## config.mk

```make
export PLATFORM = asap7
export DESIGN_NAME = seq_detect_ctrl_flat
export DESIGN_NICKNAME = d
export VERILOG_FILES = /design/src/rtl/seq_detect_ctrl_if.sv /design/src/rtl/seq_detect_ctrl.sv /design/src/flat_wrapper.sv
export SDC_FILE = /design/constraint.sdc
export NUM_CORES = 1
export LEC_CHECK = 0
export BUFFER_PORTS_ARGS = -buffer_cell BUFx2_ASAP7_75t_R
export CAP_MARGIN = 20
export CORE_UTILIZATION = 60
export CORNER = TC
export DETAILED_ROUTE_END_ITERATION = 16
export GPL_TIMING_DRIVEN = 0
export PLACE_DENSITY = 0.83
export SYNTH_ARGS = -nofsm -noshare
export SYNTH_HDL_FRONTEND = slang
export SYNTH_SLANG_ARGS = --single-unit
```

## constraint.sdc

```tcl
# times in ps, capacitances in fF
create_clock -name clk -period 600 [get_ports clk]
set_input_delay 60 -clock clk [delete_from_list [all_inputs] [get_ports clk]]
set_output_delay 60 -clock clk [all_outputs]
set_load 0.5 [all_outputs]
```

## src/rtl/seq_detect_ctrl_if.sv

```systemverilog
// Host-side bundle for seq_detect_ctrl: config valid/ready channel, run control, serial stream and status.
// master = host/stimulus side, slave = controller side.
interface seq_detect_ctrl_if #(
  parameter int PAT_W = 8,
  parameter int LEN_W = 4,
  parameter int CNT_W = 8
);
  logic             cfg_valid;
  logic             cfg_ready;
  logic [PAT_W-1:0] cfg_pattern;
  logic [LEN_W-1:0] cfg_len;
  logic [CNT_W-1:0] cfg_target;
  logic [CNT_W-1:0] cfg_budget;
  logic             start;
  logic             stop;
  logic             in_valid;
  logic             in;
  logic             out;
  logic [CNT_W-1:0] hit_count;
  logic             busy;
  logic             done;

  modport master (
    output cfg_valid, cfg_pattern, cfg_len, cfg_target, cfg_budget,
    output start, stop, in_valid, in,
    input  cfg_ready, out, hit_count, busy, done
  );

  modport slave (
    input  cfg_valid, cfg_pattern, cfg_len, cfg_target, cfg_budget,
    input  start, stop, in_valid, in,
    output cfg_ready, out, hit_count, busy, done
  );
endinterface

```

## src/rtl/seq_detect_ctrl.sv

```systemverilog
// Programmable overlapping serial pattern detector with hit/bit limits; cfg_ready low only while running.
// out is same-cycle as the completing bit, or one cycle later when SEQ_DET_REG_OUT_EN is defined.
module seq_detect_ctrl #(
  parameter int PAT_W = 8,
  parameter int LEN_W = 4,
  parameter int CNT_W = 8
) (
  input logic              clk,
  input logic              rst,
  seq_detect_ctrl_if.slave bus
);

  localparam int CW1 = CNT_W + 1;

  typedef enum logic [1:0] {
    IDLE = 2'd0,
    RUN  = 2'd1,
    DONE = 2'd2
  } state_t;

  state_t           state_q, state_d;
  logic [PAT_W-1:0] pat_q;
  logic [LEN_W-1:0] len_q;
  logic [CNT_W-1:0] tgt_q, bud_q;
  logic [PAT_W-2:0] shreg_q;
  logic [LEN_W-1:0] fill_q;
  logic [CNT_W-1:0] bits_q, hits_q;

  logic [LEN_W-1:0] len_eff, cfg_len_clamped;
  logic [PAT_W-1:0] window, mask;
  logic             running, cfg_fire, match, hit_lim, bud_lim, finish;
  logic             busy_c, done_c, cfg_ready_c;

  // len_q resets to 0; treat that as length 1 so an unconfigured run still works
  assign len_eff = (len_q == '0) ? LEN_W'(1) : len_q;

  always_comb begin
    cfg_len_clamped = bus.cfg_len;
    if (bus.cfg_len == '0)
      cfg_len_clamped = LEN_W'(1);
    else if (bus.cfg_len > LEN_W'(PAT_W))
      cfg_len_clamped = LEN_W'(PAT_W);
  end

  always_comb begin
    mask = '0;
    for (int i = 0; i < PAT_W; i++)
      mask[i] = (i < int'(len_eff));
  end

  assign window   = {shreg_q, bus.in};
  assign running  = (state_q == RUN);
  assign cfg_fire = bus.cfg_valid & cfg_ready_c;

  assign match = running & bus.in_valid
               & (fill_q >= (len_eff - LEN_W'(1)))
               & (((window ^ pat_q) & mask) == '0);

  assign hit_lim = (tgt_q != '0) & (({1'b0, hits_q} + CW1'(match)) >= {1'b0, tgt_q});
  assign bud_lim = (bud_q != '0) & (({1'b0, bits_q} + CW1'(bus.in_valid)) >= {1'b0, bud_q});
  assign finish  = running & (bus.stop | hit_lim | bud_lim);

  always_ff @(posedge clk or posedge rst) begin
    if (rst)
      state_q <= IDLE;
    else
      state_q <= state_d;
  end

  always_comb begin
    state_d     = state_q;
    busy_c      = 1'b0;
    done_c      = 1'b0;
    cfg_ready_c = 1'b1;
    case (state_q)
      IDLE: begin
        if (bus.start)
          state_d = RUN;
      end
      RUN: begin
        busy_c      = 1'b1;
        cfg_ready_c = 1'b0;
        if (finish)
          state_d = DONE;
      end
      DONE: begin
        done_c = 1'b1;
        if (bus.start)
          state_d = RUN;
      end
      default: state_d = IDLE;
    endcase
  end

  always_ff @(posedge clk or posedge rst) begin
    if (rst) begin
      pat_q   <= '0;
      len_q   <= '0;
      tgt_q   <= '0;
      bud_q   <= '0;
      shreg_q <= '0;
      fill_q  <= '0;
      bits_q  <= '0;
      hits_q  <= '0;
    end else begin
      if (cfg_fire) begin
        pat_q <= bus.cfg_pattern;
        len_q <= cfg_len_clamped;
        tgt_q <= bus.cfg_target;
        bud_q <= bus.cfg_budget;
      end
      if (!running && bus.start) begin
        shreg_q <= '0;
        fill_q  <= '0;
        bits_q  <= '0;
        hits_q  <= '0;
      end else if (running && bus.in_valid) begin
        // history is kept across matches so overlapping occurrences are found
        shreg_q <= window[PAT_W-2:0];
        if (fill_q < len_eff)
          fill_q <= fill_q + LEN_W'(1);
        if (bits_q != '1)
          bits_q <= bits_q + CNT_W'(1);
        if (match && (hits_q != '1))
          hits_q <= hits_q + CNT_W'(1);
      end
    end
  end

`ifdef SEQ_DET_REG_OUT_EN
  logic out_q;

  always_ff @(posedge clk or posedge rst) begin
    if (rst)
      out_q <= 1'b0;
    else
      out_q <= match;
  end

  assign bus.out = out_q;
`else
  assign bus.out = match;
`endif

  assign bus.cfg_ready = cfg_ready_c;
  assign bus.busy      = busy_c;
  assign bus.done      = done_c;
  assign bus.hit_count = hits_q;

endmodule

```

## src/flat_wrapper.sv

```systemverilog
// flat-port wrapper written by rule: the top's interface ports become plain ports
module seq_detect_ctrl_flat 
#(
  parameter int PAT_W = 8,
  parameter int LEN_W = 4,
  parameter int CNT_W = 8
)
  (clk, rst, bus_cfg_valid, bus_cfg_pattern, bus_cfg_len, bus_cfg_target, bus_cfg_budget, bus_start, bus_stop, bus_in_valid, bus_in, bus_cfg_ready, bus_out, bus_hit_count, bus_busy, bus_done);
  seq_detect_ctrl_if #(.PAT_W(PAT_W), .LEN_W(LEN_W), .CNT_W(CNT_W)) bus_i ();
  input logic clk;
  input logic rst;
  input wire logic [$bits(bus_i.cfg_valid)-1:0] bus_cfg_valid;
  input wire logic [$bits(bus_i.cfg_pattern)-1:0] bus_cfg_pattern;
  input wire logic [$bits(bus_i.cfg_len)-1:0] bus_cfg_len;
  input wire logic [$bits(bus_i.cfg_target)-1:0] bus_cfg_target;
  input wire logic [$bits(bus_i.cfg_budget)-1:0] bus_cfg_budget;
  input wire logic [$bits(bus_i.start)-1:0] bus_start;
  input wire logic [$bits(bus_i.stop)-1:0] bus_stop;
  input wire logic [$bits(bus_i.in_valid)-1:0] bus_in_valid;
  input wire logic [$bits(bus_i.in)-1:0] bus_in;
  output wire logic [$bits(bus_i.cfg_ready)-1:0] bus_cfg_ready;
  output wire logic [$bits(bus_i.out)-1:0] bus_out;
  output wire logic [$bits(bus_i.hit_count)-1:0] bus_hit_count;
  output wire logic [$bits(bus_i.busy)-1:0] bus_busy;
  output wire logic [$bits(bus_i.done)-1:0] bus_done;
  assign bus_i.cfg_valid = bus_cfg_valid;
  assign bus_i.cfg_pattern = bus_cfg_pattern;
  assign bus_i.cfg_len = bus_cfg_len;
  assign bus_i.cfg_target = bus_cfg_target;
  assign bus_i.cfg_budget = bus_cfg_budget;
  assign bus_i.start = bus_start;
  assign bus_i.stop = bus_stop;
  assign bus_i.in_valid = bus_in_valid;
  assign bus_i.in = bus_in;
  assign bus_cfg_ready = bus_i.cfg_ready;
  assign bus_out = bus_i.out;
  assign bus_hit_count = bus_i.hit_count;
  assign bus_busy = bus_i.busy;
  assign bus_done = bus_i.done;
  seq_detect_ctrl #(.PAT_W(PAT_W), .LEN_W(LEN_W), .CNT_W(CNT_W)) u_core (.clk(clk), .rst(rst), .bus(bus_i));
endmodule
```

**After elaboration in Yosys (flattened, before gate mapping)**

Index checks and enable logic that the tools add are counted.
Widths: inputs -> output; s select.

- Flip-flop bits (word level): 57
- Latch bits: 0
- Memory bits (writable): 0
- ROM bits: 0
- Output and inout bits: 12
- Memories kept: 0

- Add/sub/neg operators: 6
- Multiply operators: 0
- Divide/modulo/power cells: 0
- $lt $le $gt $ge: 13
- Eq/ne operators: 6
- Shift operators: 0
- Multiplexer cells: 20
- Bitwise logic cells: 11
- Reductions and logical operators: 19

Operators with widths:

| operator | count |
|---|---|
| $mux 8 | 6 |
| $mux 4 | 6 |
| $add 8x1->9 | 2 |
| $ge 9x8->1 | 2 |
| $add 8x1->8 const B | 2 |
| $lt 3x4->1 const A | 4 |
| $ne 8x8->1 const B | 2 |
| $reduce_bool 8->1 | 2 |
| $mux 7 | 2 |
| $and 8x8->8 | 1 |
| $logic_not 4->1 | 2 |
| $logic_not 8->1 | 1 |
| $lt 1x4->1 const A | 2 |
| $lt 2x4->1 const A | 2 |
| $reduce_and 2->1 | 4 |
| $reduce_bool 2->1 | 4 |
| $xor 8x8->8 | 1 |
| $and 1x1->1 | 7 |
| $add 4x1->4 const B | 1 |
| $ge 4x4->1 | 1 |
| $gt 4x4->1 const B | 1 |
| $lt 4x4->1 | 1 |
| $mux 2 | 2 |
| $pmux 2 s2 | 1 |
| 11 further kinds | 16 |

**Longest topological paths before layout**

Gate-level depths: netlist of run 1.

- Depth in word-level cells: 14
- Mapped depth: 12
- Mapped depth without buffers: 10

**Least setup slack after synthesis of run 1**

OpenSTA, ideal clock, no wires.

- Kind: reg-to-reg
- From: reg u_core.fill_q[0]
- To: reg u_core.state_q[0]
- Library setup time: 18.8 ps
- Data arrival time: 379.2 ps
- Required time: 581.2 ps
- Slack: 202.0 ps
- Cell stages (with the launch flop): 11
- Buffers on the path: 0
- Path through: DFFASRHQNx1 INVx1 AO211x2 OR2x4 AO21x2 AND5x1 XNOR2x2 AO221x1 AO22x1 AOI221x1 AO21x2

- Longest elaborated chain between the ends: 11

RTL lines:

| what | line | RTL |
|---|---|---|
| start: declaration | seq_detect_ctrl.sv:26 | `logic [LEN_W-1:0] fill_q;` |
| start signal: assignment | seq_detect_ctrl.sv:121 | `fill_q <= fill_q + LEN_W'(1);` |
| $ge 4x4->1 | seq_detect_ctrl.sv:56 | `& (fill_q >= (len_eff - LEN_W'(1)))` |
| $and 1x1->1 | seq_detect_ctrl.sv:56 |  |
| $and 1x1->1 | seq_detect_ctrl.sv:57 | `& (((window ^ pat_q) & mask) == '0);` |
| $add 8x1->9 | seq_detect_ctrl.sv:59 | `assign hit_lim = (tgt_q != '0) & (({1'b0, hits_q} + CW1'(match)) >= {1'b0, tgt_q});` |
| $ge 9x8->1 | seq_detect_ctrl.sv:59 |  |
| $and 1x1->1 | seq_detect_ctrl.sv:59 |  |
| $or 1x1->1 (2 in series) | seq_detect_ctrl.sv:61 | `assign finish = running & (bus.stop \| hit_lim \| bud_lim);` |
| $and 1x1->1 | seq_detect_ctrl.sv:61 |  |
| $ne 2x2->1 (no source line) | - |  |
| $reduce_and 2->1 (no source line) | - |  |
| end signal: assignment | seq_detect_ctrl.sv:67 | `state_q <= state_d;` |
| end: declaration | seq_detect_ctrl.sv:21 | `state_t state_q, state_d;` |

Every way passes these cells.
A chain may end at the register's enable or synchronous reset.

**Worst setup path in the final report of run 1**

Ends and elaborated chain as after synthesis.

==> flow_metrics.py, run 1 <==
metrics = {
    "synthesis": {
        "postSynthAreaPerCell_um2": 0.147,
        "yosysMostFrequentCell": "DFFASRHQNx1",
        "synth_flop_cell": "DFFASRHQNx1",
        "async_flop_share_pct": 100,
        "synthCells": 376,
        "synthTopCellsByCount": "DFFASRHQNx1, OA21x2, NAND2x1",
        "synthDistinctLibCells": 47,
        "synth_top_area_share_pct": 39.1,
        "seq_area_frac_synth_pct": 39.1,
        "yosys_warnings": 1,
        "synth_top_area_cell": "DFFASRHQNx1",
        "synth_area_leaders": "DFFASRHQNx1, OA21x2, NAND2x1, XNOR2x2, AO21x1",
        "synth-seq-cells": 57,
        "synth_area_um2": 55.3,
    },
    "route": {
        "wl_per_cell_um": 1.89,
        "drc": 0,
        "drtIter0Drc": 125,
        "vias": 4025,
        "routed_wl_um": 1070,
        "ant_nets": 0,
        "viasPerCell": 7.11,
        "drtPass1Iterations": 4,
    },
    "clocking": {
        "postCtsHoldBufs": 0,
        "cts_tree": "done",
        "postCtsResizedCells": 0,
        "clkTransAtPathRegs_ps": 33,
        "clockRootBuffer": "BUFx2",
        "cts-htree-levels": 3,
        "cts_made_buffers": 9,
        "cts.sink_count": 57,
        "clk_path_buf_depth": 2,
        "post_cts.repair.setup_buffers": 0,
        "clk_latency_ps": 64,
    },
    "power_and_ir_drop": {
        "ir_drop_v": 0.00216,
        "cellPowerDensity_nw_per_um2": 6980,
        "clkPwrFrac_pct": 17.5,
        "p_sw_share_pct": 40.2,
        "power_frac_seq_pct": 35.6,
        "p_switching_mw": 0.183,
        "comb_power_share_pct": 46.8,
        "intPower_mw": 0.272,
        "p_leak_nw": 47.7,
    },
    "setup_path": {
        "r2r.worst_path.cells": 10,
        "worstSetupStartpoint": "u_core.fill_q[0]$_DFFE_PP0P_",
        "r2r_start": "u_core.fill_q[0]$_DFFE_PP0P_",
        "crit_required_ps": 647,
        "path_class": "reg2reg",
        "end_kind": "flop",
        "cp.arrival_ps": 480,
        "startpoint_type": "flop",
        "worstReg2RegEnd": "u_core.state_q[0]$_DFFE_PP0P_",
        "r2r_slack_ps": 167,
        "critical_path.endpoint": "u_core.state_q[0]$_DFFE_PP0P_",
        "cp_max_fo": 7,
    },
    "cells_and_area": {
        "area_delta_synth_final_pct": 17.8,
        "multiInputGateArea_um2": 30.5,
        "final_nets": 526,
        "antenna_cells": 0,
        "regArea_um2": 21.6,
        "fillers": 462,
        "final_cells": 566,
        "drive_gt1_share_pct": 41.5,
    },
    "timing": {
        "hold_viol": 0,
        "finalSetupViolCount": 0,
        "post-route-period-util_pct": 72.1,
        "worst_clock_skew_ps": 5.65,
        "rsz0062_at_grt": "false",
        "slew_headroom_pct": 72.3,
        "min_period_ps": 433,
        "setup_tns_ps": 0,
        "fin_ws_ps": 167,
        "max_freq_ghz": 2.31,
        "worstMarginPinSlew_ps": 88.6,
        "report.final.slew_viol_count": 0,
    },
    "place": {
        "gp_congestion": 0.561,
        "dp_cells": 550,
        "hpwlAfterDp_um": 838,
        "io_buffers": 46,
        "post-place-ws_ps": 177,
    },
    "hold_path": {
        "hold_path.class": "in2async",
    },
    "grt": {
        "grt_pass1_wl_um": 1770,
        "grt_pass1_vias": 3785,
        "grt-ovfl-total": 0,
        "grt_max_degree": 23,
        "track_usage_pct": 10.0,
    },
    "floorplan": {
        "io_pins": 47,
        "num_rows": 35,
        "core_um2": 90.3,
        "dieWidth_um": 11.6,
        "die_area_um2": 134,
        "die_h_um": 11.6,
        "start_util_pct": 61.2,
    },
    "status": {
        "status": "complete, no violations",
    },
    "job": {
        "drv_cap": 0,
    },
}
-- area by class of cell --
| type | count | share of cell area (%) |
|---|---|---|
| clock inverters | 5 | 0.672 |
| well taps | 70 | 3.13 |
| multi-input cells | 269 | 46.9 |
| inverters | 30 | 2.08 |
| clock buffers | 11 | 1.63 |
| flip-flops and latches | 57 | 33.2 |
| repair buffers | 48 | 5.91 |
| plain buffers | 19 | 2.69 |
| tie cells | 57 | 3.83 |
-- sequential cells by signal (all words and copies together) (netlist names) --
register,count
u_core.bits_q,8
u_core.bud_q,8
u_core.bus.hit_count,8
u_core.pat_q,8
u_core.tgt_q,8
u_core.shreg_q,7
u_core.fill_q,4
u_core.len_q,4
u_core.state_q,2
-- metrics by stage --
step | hold slack (ps) | area, µm² | total power [mW] | util [%]
after floorplan | 56.6 | 57.7 | 0.345 | -
after global placement | 59.5 | 63.1 | 0.372 | 69.9
after detailed placement | 60.3 | 63.6 | 0.377 | 70.4
after CTS | 7.79 | 65.1 | 0.454 | 72.1
after global routing | 5.15 | 65.1 | 0.470 | 72.1
final | 7.45 | 65.1 | 0.455 | 72.1
-- cells in the final DEF, fill, tap and decap left out, types with 4 or more instances in the layout --
master | netlist | layout
BUFx2 | 12 | 67
DFFASRHQNx1 | 57 | 57
TIEHIx1 | 1 | 57
OA21x2 | 41 | 41
NAND2x1 | 36 | 36
INVx1 | 28 | 27
AO21x1 | 24 | 24
XNOR2x2 | 19 | 19
AND2x2 | 16 | 16
OR3x1 | 13 | 13
AND3x1 | 13 | 13
OA211x2 | 9 | 9
OAI21x1 | 9 | 9
NOR2x1 | 8 | 8
OR4x1 | 8 | 8
OAI22x1 | 7 | 7
AOI21x1 | 7 | 7
AND4x2 | 5 | 5
AO22x1 | 5 | 5
XOR2x2 | 5 | 5
BUFx6f | 4 | 4
AO221x1 | 4 | 4
-- per-layer routing --
layer	track usage, %	vias up	wire, µm
M1	-	1507	-
M2	22.5	2225	378
M3	20.8	255	545
M4	2.87	38	110
M5	2.97	0	34
M6	0	0	0
M7	0	-	0
-- cells by family after synthesis --
kind of cell | after synthesis | synth area share, %
AOI/OAI and AO/OA | 126 | 27.2
xor gates and xnor gates | 26 | 7.60
adders and majority gates | 2 | 0.475
buffers and inverters | 49 | 5.59
DFF | 57 | 39.1
other | 1 | 0.0791
and+or+nand+nor | 115 | 20.0
-- worst min-delay path by stage --
stage                             startpoint                       endpoint  slack, ps  cells after the start
6_report                                 rst   u_core.fill_q[2]$_DFFE_PP0P_          7                      2
5_1_grt                                  rst   u_core.fill_q[2]$_DFFE_PP0P_          5                      2
2_1_floorplan                      bus_start   u_core.bits_q[7]$_DFFE_PP0P_         57                      1
3_5_place_dp   u_core.shreg_q[6]$_DFFE_PP0P_  u_core.shreg_q[6]$_DFFE_PP0P_         60                      1
4_1_cts                                  rst   u_core.fill_q[2]$_DFFE_PP0P_          8                      2
3_3_place_gp   u_core.shreg_q[6]$_DFFE_PP0P_  u_core.shreg_q[6]$_DFFE_PP0P_         60                      1
-- critical path, stage by stage, from the launching register on --
cell	delay [ps]
DFFASRHQNx1	85
INVx1	31
AO211x2	44
OR2x4	30
AO21x2	33
AND5x1	49
XNOR2x2	38
AO221x1	27
AO22x1	29
AOI221x1	24
AO21x2	24
-- power by group through the flow --
stage	clock network [mW]	registers (mW)	logic [mW]
after floorplan	0	0.160	0.186
after global placement	0	0.164	0.207
after detailed placement	0	0.165	0.212
after CTS	0.0795	0.162	0.213
after global routing	0.0839	0.164	0.222
final	0.0798	0.162	0.213
Power figures use the tool's default switching activity.
==> run 2: changes to the inputs <==
- ABC_AREA: unset -> 1
- CORE_UTILIZATION: 60 -> 54
- PLACE_DENSITY: 0.83 -> 0.79
- clock period: 600 -> 360 ps (I/O delays scaled with it)
==> run 2 against run 1 <==
Against the previous run: the flow now finishes with violations (setup timing); via count rose by 9.4%; core utilization shrank 1.1 points; cell count rose by 20%; wire length increased by 11%; synthesized cell count grew 14%; first-iteration DRC count decreased by 12%.
==> flow_metrics.py, run 2 <==
metrics = {
    "synthesis": {
        "yosysMostFrequentCell": "INVx1",
        "synth-seq-cells": 57,
        "synth_top_area_cell": "DFFASRHQNx1",
        "synth_adder_area_share_pct": 0.458,
        "postSynthAreaPerCell_um2": 0.133,
        "synth_top_area_share_pct": 37.7,
        "synth_xor_area_share_pct": 5.62,
        "synthCells": 430,
        "synthDistinctLibCells": 37,
        "yosys_warnings": 1,
        "synth_simple_gate_area_share_pct": 24.8,
        "synth_area_um2": 57.3,
        "seq_area_frac_synth_pct": 37.7,
        "synth_compound_area_share_pct": 22.9,
        "synthTopCellsByCount": "INVx1, DFFASRHQNx1, NOR2x1",
        "synth_comb_area_leader": "simple AND/OR/NAND/NOR gates",
        "synth_area_leaders": "DFFASRHQNx1, NOR2x1, AO21x1, INVx1, AOI21x1",
        "async_flop_share_pct": 100,
        "synth_flop_cell": "DFFASRHQNx1",
    },
    "timing": {
        "post-route-period-util_pct": 120,
        "hold_viol": 0,
        "fin_ws_ps": -71.7,
        "worst_clock_skew_ps": 6.89,
        "slew_headroom_pct": 57.0,
        "hold_slack_ps": 5.67,
        "rsz0062_at_grt": "true",
        "report.final.slew_viol_count": 0,
        "max_freq_ghz": 2.32,
        "worstMarginPinSlew_ps": 138,
        "finalSetupViolCount": 5,
        "setup_tns_ps": -181,
        "min_period_ps": 432,
    },
    "setup_path": {
        "critPathBufInv": 4,
        "slowest_stage": "DFFASRHQNx1",
        "path_cells": "BUFx6f, NAND2x2, BUFx6f, AND3x1, NOR3x1, NAND2x2, INVx4, BUFx3, NAND3x2, XOR2x2, AOI21x1, NOR2x1, OAI21x1, AOI21x1, OAI21x1, NAND3x1, NAND2x2",
        "cp.arrival_ps": 475,
        "r2r_start": "u_core.len_q[3]$_DFFE_PP0P_",
        "crit_top_cell": "NAND2x2",
        "cpPeakStageDelay_ps": 64,
        "crit_required_ps": 403,
        "critical-path-top-delay-family": "simple AND/OR/NAND/NOR gates",
        "worstSetupStartpoint": "u_core.len_q[3]$_DFFE_PP0P_",
        "cp_max_fo": 7,
        "startpoint_type": "flop",
        "end_kind": "flop",
        "path_class": "reg2reg",
    },
    "clocking": {
        "clockRootBuffer": "BUFx2",
        "cts.sink_count": 57,
        "clk_latency_ps": 64,
        "cts_made_buffers": 9,
        "cts_tree": "done",
        "cts-htree-levels": 3,
        "clk_path_buf_depth": 2,
        "clkTransAtPathRegs_ps": 30,
    },
    "grt": {
        "grt_pass1_vias": 4197,
        "grt-ovfl-total": 0,
        "grt_max_degree": 30,
        "track_usage_pct": 9.94,
        "grt_pass1_wl_um": 1930,
    },
    "cells_and_area": {
        "finalInstanceArea_um2": 72.8,
        "area_delta_synth_final_pct": 26.9,
        "antenna_cells": 0,
        "final_nets": 637,
        "layout_commonest_cell": "BUFx2",
        "most-common-layout-cells": "BUFx2, INVx1, DFFASRHQNx1, TIEHIx1, NOR2x1",
        "drive_gt1_share_pct": 35.1,
    },
    "route": {
        "wl_per_cell_um": 1.75,
        "drtIter0Drc": 110,
        "routed_wl_um": 1190,
        "viasPerCell": 6.47,
        "vias": 4405,
        "ant_nets": 0,
        "drtPass1Iterations": 3,
        "drc": 0,
    },
    "hold_path": {
        "hold_path.class": "in2reg",
        "hold_start": "bus_cfg_budget[5]",
    },
    "status": {
        "status": "finished, violations left",
        "violations": "setup timing",
    },
    "floorplan": {
        "die_area_um2": 151,
        "dieWidth_um": 12.3,
        "io_pins": 47,
        "num_rows": 37,
        "core_um2": 102,
        "start_util_pct": 55.9,
        "die_h_um": 12.3,
    },
    "place": {
        "io_buffers": 45,
        "hpwlAfterDp_um": 856,
        "placed_cell_area_um2": 65.6,
        "gp_congestion": 0.549,
    },
    "power_and_ir_drop": {
        "p_leak_nw": 54.9,
        "ir_drop_v": 0.00482,
        "cellPowerDensity_nw_per_um2": 13500,
    },
    "job": {
        "drv_cap": 0,
    },
}
run 2: changes by cell type in the layout (fill, tap and decap cells not counted), sizes merged, moves of 10 or more:
cell	delta
XOR2	+10
INV	+47
NOR2	+35
OAI21	+14
BUF	+52
NAND3	+15
OR3	-11
AOI21	+18
OA21	-29
XNOR2	-16
run 2: worst register-to-register path, stage delays in order (launching register included):
cell	delay, ps
DFFASRHQNx1	64
BUFx6f	28
NAND2x2	20
BUFx6f	21
AND3x1	27
NOR3x1	19
NAND2x2	21
INVx4	11
BUFx3	28
NAND3x2	26
XOR2x2	35
AOI21x1	14
NOR2x1	15
OAI21x1	15
AOI21x1	14
OAI21x1	20
NAND3x1	17
NAND2x2	16
run 2: path summary, 6_finish.rpt:
kind	to	slack [ps]	cells past startpoint
setup reg to reg	u_core.state_q[1]$_DFFE_PP0P_	-72	17
setup / recovery	u_core.state_q[1]$_DFFE_PP0P_	-72	17
min in group asynchronous	u_core.len_q[2]$_DFFE_PP0P_	15	3
hold / removal	u_core.bud_q[5]$_DFFE_PP0P_	6	3
hold reg to reg	u_core.shreg_q[6]$_DFFE_PP0P_	73	2
max in group asynchronous	u_core.bud_q[3]$_DFFE_PP0P_	254	4
run 2: cells by family (layout without fill, tap and decap cells):
kind of cell,after synthesis,after routing
other,1,57
DFF,57,57
buffers and inverters,91,212
and+or+nand+nor,141,141
adders and majority gates,2,2
xor gates and xnor gates,20,20
AOI/OAI and AO/OA,118,118
run 2: through the flow:
| step | instances | util [%] | setup WS (ps) | total power [mW] |
|---|---|---|---|---|
| 2_1_floorplan | 486 | - | -80.1 | 0.707 |
| 3_3_place_gp | 605 | 63.6 | -120 | 0.762 |
| 3_5_place_dp | 606 | 64.0 | -127 | 0.770 |
| 4_1_cts | 667 | 69.7 | -66.1 | 0.968 |
| 5_1_grt | 681 | 71.0 | -83.9 | 1.02 |
| 6_report | 681 | 71.0 | -71.7 | 0.983 |
run 2: metal layers:
layer | up-vias | routed length (µm) | global-route usage (%)
M3 | 264 | 625 | 21.7
M1 | 1693 | - | -
M2 | 2404 | 417 | 20.9
M7 | - | 0 | 0
M6 | 0 | 0 | 0
M4 | 44 | 100 | 1.99
M5 | 0 | 48 | 3.68
run 2: final cells by class:
cell class / count / area [µm²]
multi-input combinational: 281 / 31.5
fill: 520 / 29.7
sequential: 57 / 21.6
timing repair buffer: 105 / 8.47
inverter: 79 / 3.75
tie: 57 / 2.49
tap: 74 / 2.16
clock buffer: 13 / 1.39
buffer: 12 / 1.17
clock inverter: 3 / 0.248
run 2: report_power, final:
| part | total (mW) | switching, mW | internal (mW) | leakage (nW) |
|---|---|---|---|---|
| clock network | 0.142 | 0.0736 | 0.0681 | 1.92 |
| logic | 0.555 | 0.305 | 0.251 | 44.0 |
| registers | 0.286 | 0.0564 | 0.229 | 9.01 |
| total | 0.983 | 0.435 | 0.548 | 54.9 |
run 2: what timing repair did:
action	4_1_cts	5_1_grt
setup buffers	21	6
pin swaps	14	17
endpoints found under the hold margin	44	9
setup endpoints to repair	16	8
hold buffers	24	9
resized for setup	11	7
==> run 3: changes to the inputs <==
- CORE_UTILIZATION: 54 -> 60
- PLACE_DENSITY: 0.79 -> 0.83
- clock period: 360 -> 480 ps (I/O delays scaled with it)
==> run 3 against run 2 <==
Against the previous run: the flow now finishes without violations; register-to-register slack gained 92 ps; worst hold slack better by 2.4 ps; non-clock buffer count is 29 lower; maximum frequency fell by 6.1%; core utilization grew 4.8 points; flip-flop and latch count unchanged; critical path type unchanged; largest power group unchanged; via count shrank 4.6%.
==> flow_metrics.py, run 3 (synthesized netlist as in run 2, its figures left out) <==
metrics = {
    "status": {
        "status": "complete, no violations",
    },
    "clocking": {
        "cts-htree-levels": 3,
        "clkTransAtPathRegs_ps": 35,
        "cts_made_buffers": 9,
        "cts.sink_count": 57,
        "clk_latency_ps": 66,
        "clockRootBuffer": "BUFx2",
        "cts_tree": "done",
        "clk_path_buf_depth": 2,
    },
    "place": {
        "dp_cells": 603,
        "io_buffers": 45,
        "hpwlAfterDp_um": 858,
        "placed_cell_area_um2": 65.8,
        "gp_congestion": 0.569,
    },
    "setup_path": {
        "worstReg2RegEnd": "u_core.state_q[1]$_DFFE_PP0P_",
        "critPathBufInv": 4,
        "cpPeakStageDelay_ps": 76,
        "end_kind": "flop",
        "path_cells": "INVx3, NOR2x2, NAND2x2, NOR2x1, NAND2x1, NOR3x1, NAND2x2, INVx4, NAND2x2, NOR2x1, INVx2, AO21x1, NAND2x1, AO21x2, INVx1, OAI21x1, AOI21x1, OAI21x1, NAND2x2",
        "r2r_start": "u_core.state_q[1]$_DFFE_PP0P_",
        "path_class": "reg2reg",
        "cp_max_fo": 10,
        "startpoint_type": "flop",
        "cp.arrival_ps": 512,
        "slowest_stage": "DFFASRHQNx1",
        "critical-path-top-delay-family": "simple AND/OR/NAND/NOR gates",
        "crit_top_cell": "NAND2x2",
        "cp.depth": 19,
        "crit_required_ps": 532,
        "critical_path.endpoint": "u_core.state_q[1]$_DFFE_PP0P_",
        "worstSetupStartpoint": "u_core.state_q[1]$_DFFE_PP0P_",
        "r2r_slack_ps": 20,
        "r2r.worst_path.cells": 19,
    },
    "grt": {
        "grt_pass1_vias": 4069,
        "grt_pass1_wl_um": 1840,
        "grt_use_m4_pct": 3.04,
        "grt_max_degree": 30,
        "track_usage_pct": 10.3,
        "busiest_layer": "M3",
        "grt-ovfl-total": 0,
        "grt_use_m2_pct": 21.9,
        "m3_usage_pct": 22.1,
    },
    "timing": {
        "hold_viol": 0,
        "slew_headroom_pct": 74.1,
        "min_period_ps": 460,
        "post-route-period-util_pct": 95.8,
        "max_freq_ghz": 2.18,
        "worst_clock_skew_ps": 6.66,
        "report.final.slew_viol_count": 0,
        "worstMarginPinSlew_ps": 82.8,
        "finalSetupViolCount": 0,
        "hold_slack_ps": 8.08,
        "rsz0062_at_grt": "false",
        "setup_tns_ps": 0,
    },
    "power_and_ir_drop": {
        "p_leak_nw": 50.2,
        "cellPowerDensity_nw_per_um2": 9830,
        "ir_drop_v": 0.00345,
    },
    "route": {
        "viasPerCell": 6.48,
        "wl_m2_um": 374,
        "drc": 0,
        "ant_nets": 0,
        "wl_per_cell_um": 1.73,
        "wl_m4_um": 125,
        "drtIter0Drc": 131,
        "wl_m3_um": 581,
        "drtPass1Iterations": 4,
        "vias": 4204,
        "routed_wl_um": 1120,
    },
    "floorplan": {
        "start_util_pct": 62.4,
        "core_um2": 91.9,
        "dieWidth_um": 11.8,
        "num_rows": 35,
        "die_h_um": 11.8,
        "die_area_um2": 139,
        "io_pins": 47,
    },
    "cells_and_area": {
        "finalInstanceArea_um2": 69.6,
        "drive_gt1_share_pct": 30.6,
        "antenna_cells": 0,
        "final_cells": 649,
        "final_nets": 609,
        "most-common-layout-cells": "BUFx2, INVx1, DFFASRHQNx1, TIEHIx1, NOR2x1",
        "area_delta_synth_final_pct": 21.4,
        "layout_commonest_cell": "BUFx2",
    },
    "job": {
        "drv_cap": 0,
    },
    "hold_path": {
        "hold_path.class": "in2reg",
    },
}
==> run 3: cell count changes in the layout (fill, tap and decap cells not counted), sizes merged <==
cell | previous run | this run
BUF | 130 | 97
INV | 82 | 85
NAND2 | 34 | 35
CKINVDC | 0 | 1
==> run 3: layer usage <==
layer	vias to the layer above	share of wire [%]
M4	41	11
M7	-	0
M5	0	3.6
M1	1640	-
M3	268	52
M6	0	0
M2	2255	33
==> run 3: cell type report <==
class	count	area, µm²
inverters	79	3.67
repair buffers	76	6.17
clock inverters	7	0.860
clock buffers	9	0.656
plain buffers	12	1.17
flip-flops and latches	57	21.6
tie cells	57	2.49
well taps	70	2.04
multi-input cells	282	31.0
fillers	476	22.2
==> run 3: worst min-delay path by stage <==
stage                           start                            end  cells after the start
floorplan              bus_cfg_len[1]    u_core.len_q[1]$_DFFE_PP0P_                      1
global placement    bus_cfg_target[7]    u_core.tgt_q[7]$_DFFE_PP0P_                      2
detailed placement                rst    u_core.len_q[0]$_DFFE_PP0P_                      2
CTS                            bus_in  u_core.shreg_q[0]$_DFFE_PP0P_                      2
global route           bus_cfg_len[3]    u_core.len_q[3]$_DFFE_PP0P_                      3
finish                      bus_start  u_core.state_q[0]$_DFFE_PP0P_                      3
==> run 3: per-stage QoR <==
stage                     utilization, %  worst slack [ps]  power [mW]
after floorplan                        -              37.1       0.530
after detailed placement            71.6             -8.16       0.579
after global placement              70.9             -2.49       0.571
final                               75.8              20.3       0.684
after global routing                75.8              2.50       0.710
after CTS                           74.8             0.312       0.671
==> run 3: timing repair <==
action,CTS,global route
endpoints found under the hold margin,20,1
cloned,0,1
setup endpoints to repair,1,2
setup buffers,1,8
resized for setup,0,1
pin swaps,0,2
hold buffers,19,1
==> run 3: report_power, final <==
group | switching [mW] | internal (mW) | leakage [nW]
sequential | 0.0428 | 0.172 | 9.01
clock | 0.0624 | 0.0270 | 1.40
combinational | 0.216 | 0.164 | 39.8
total | 0.321 | 0.363 | 50.2
==> run 3: worst min-delay path, stage by stage <==
cell	delay (ps)
BUFx2	17
NOR2x1	15
AOI21x1	11
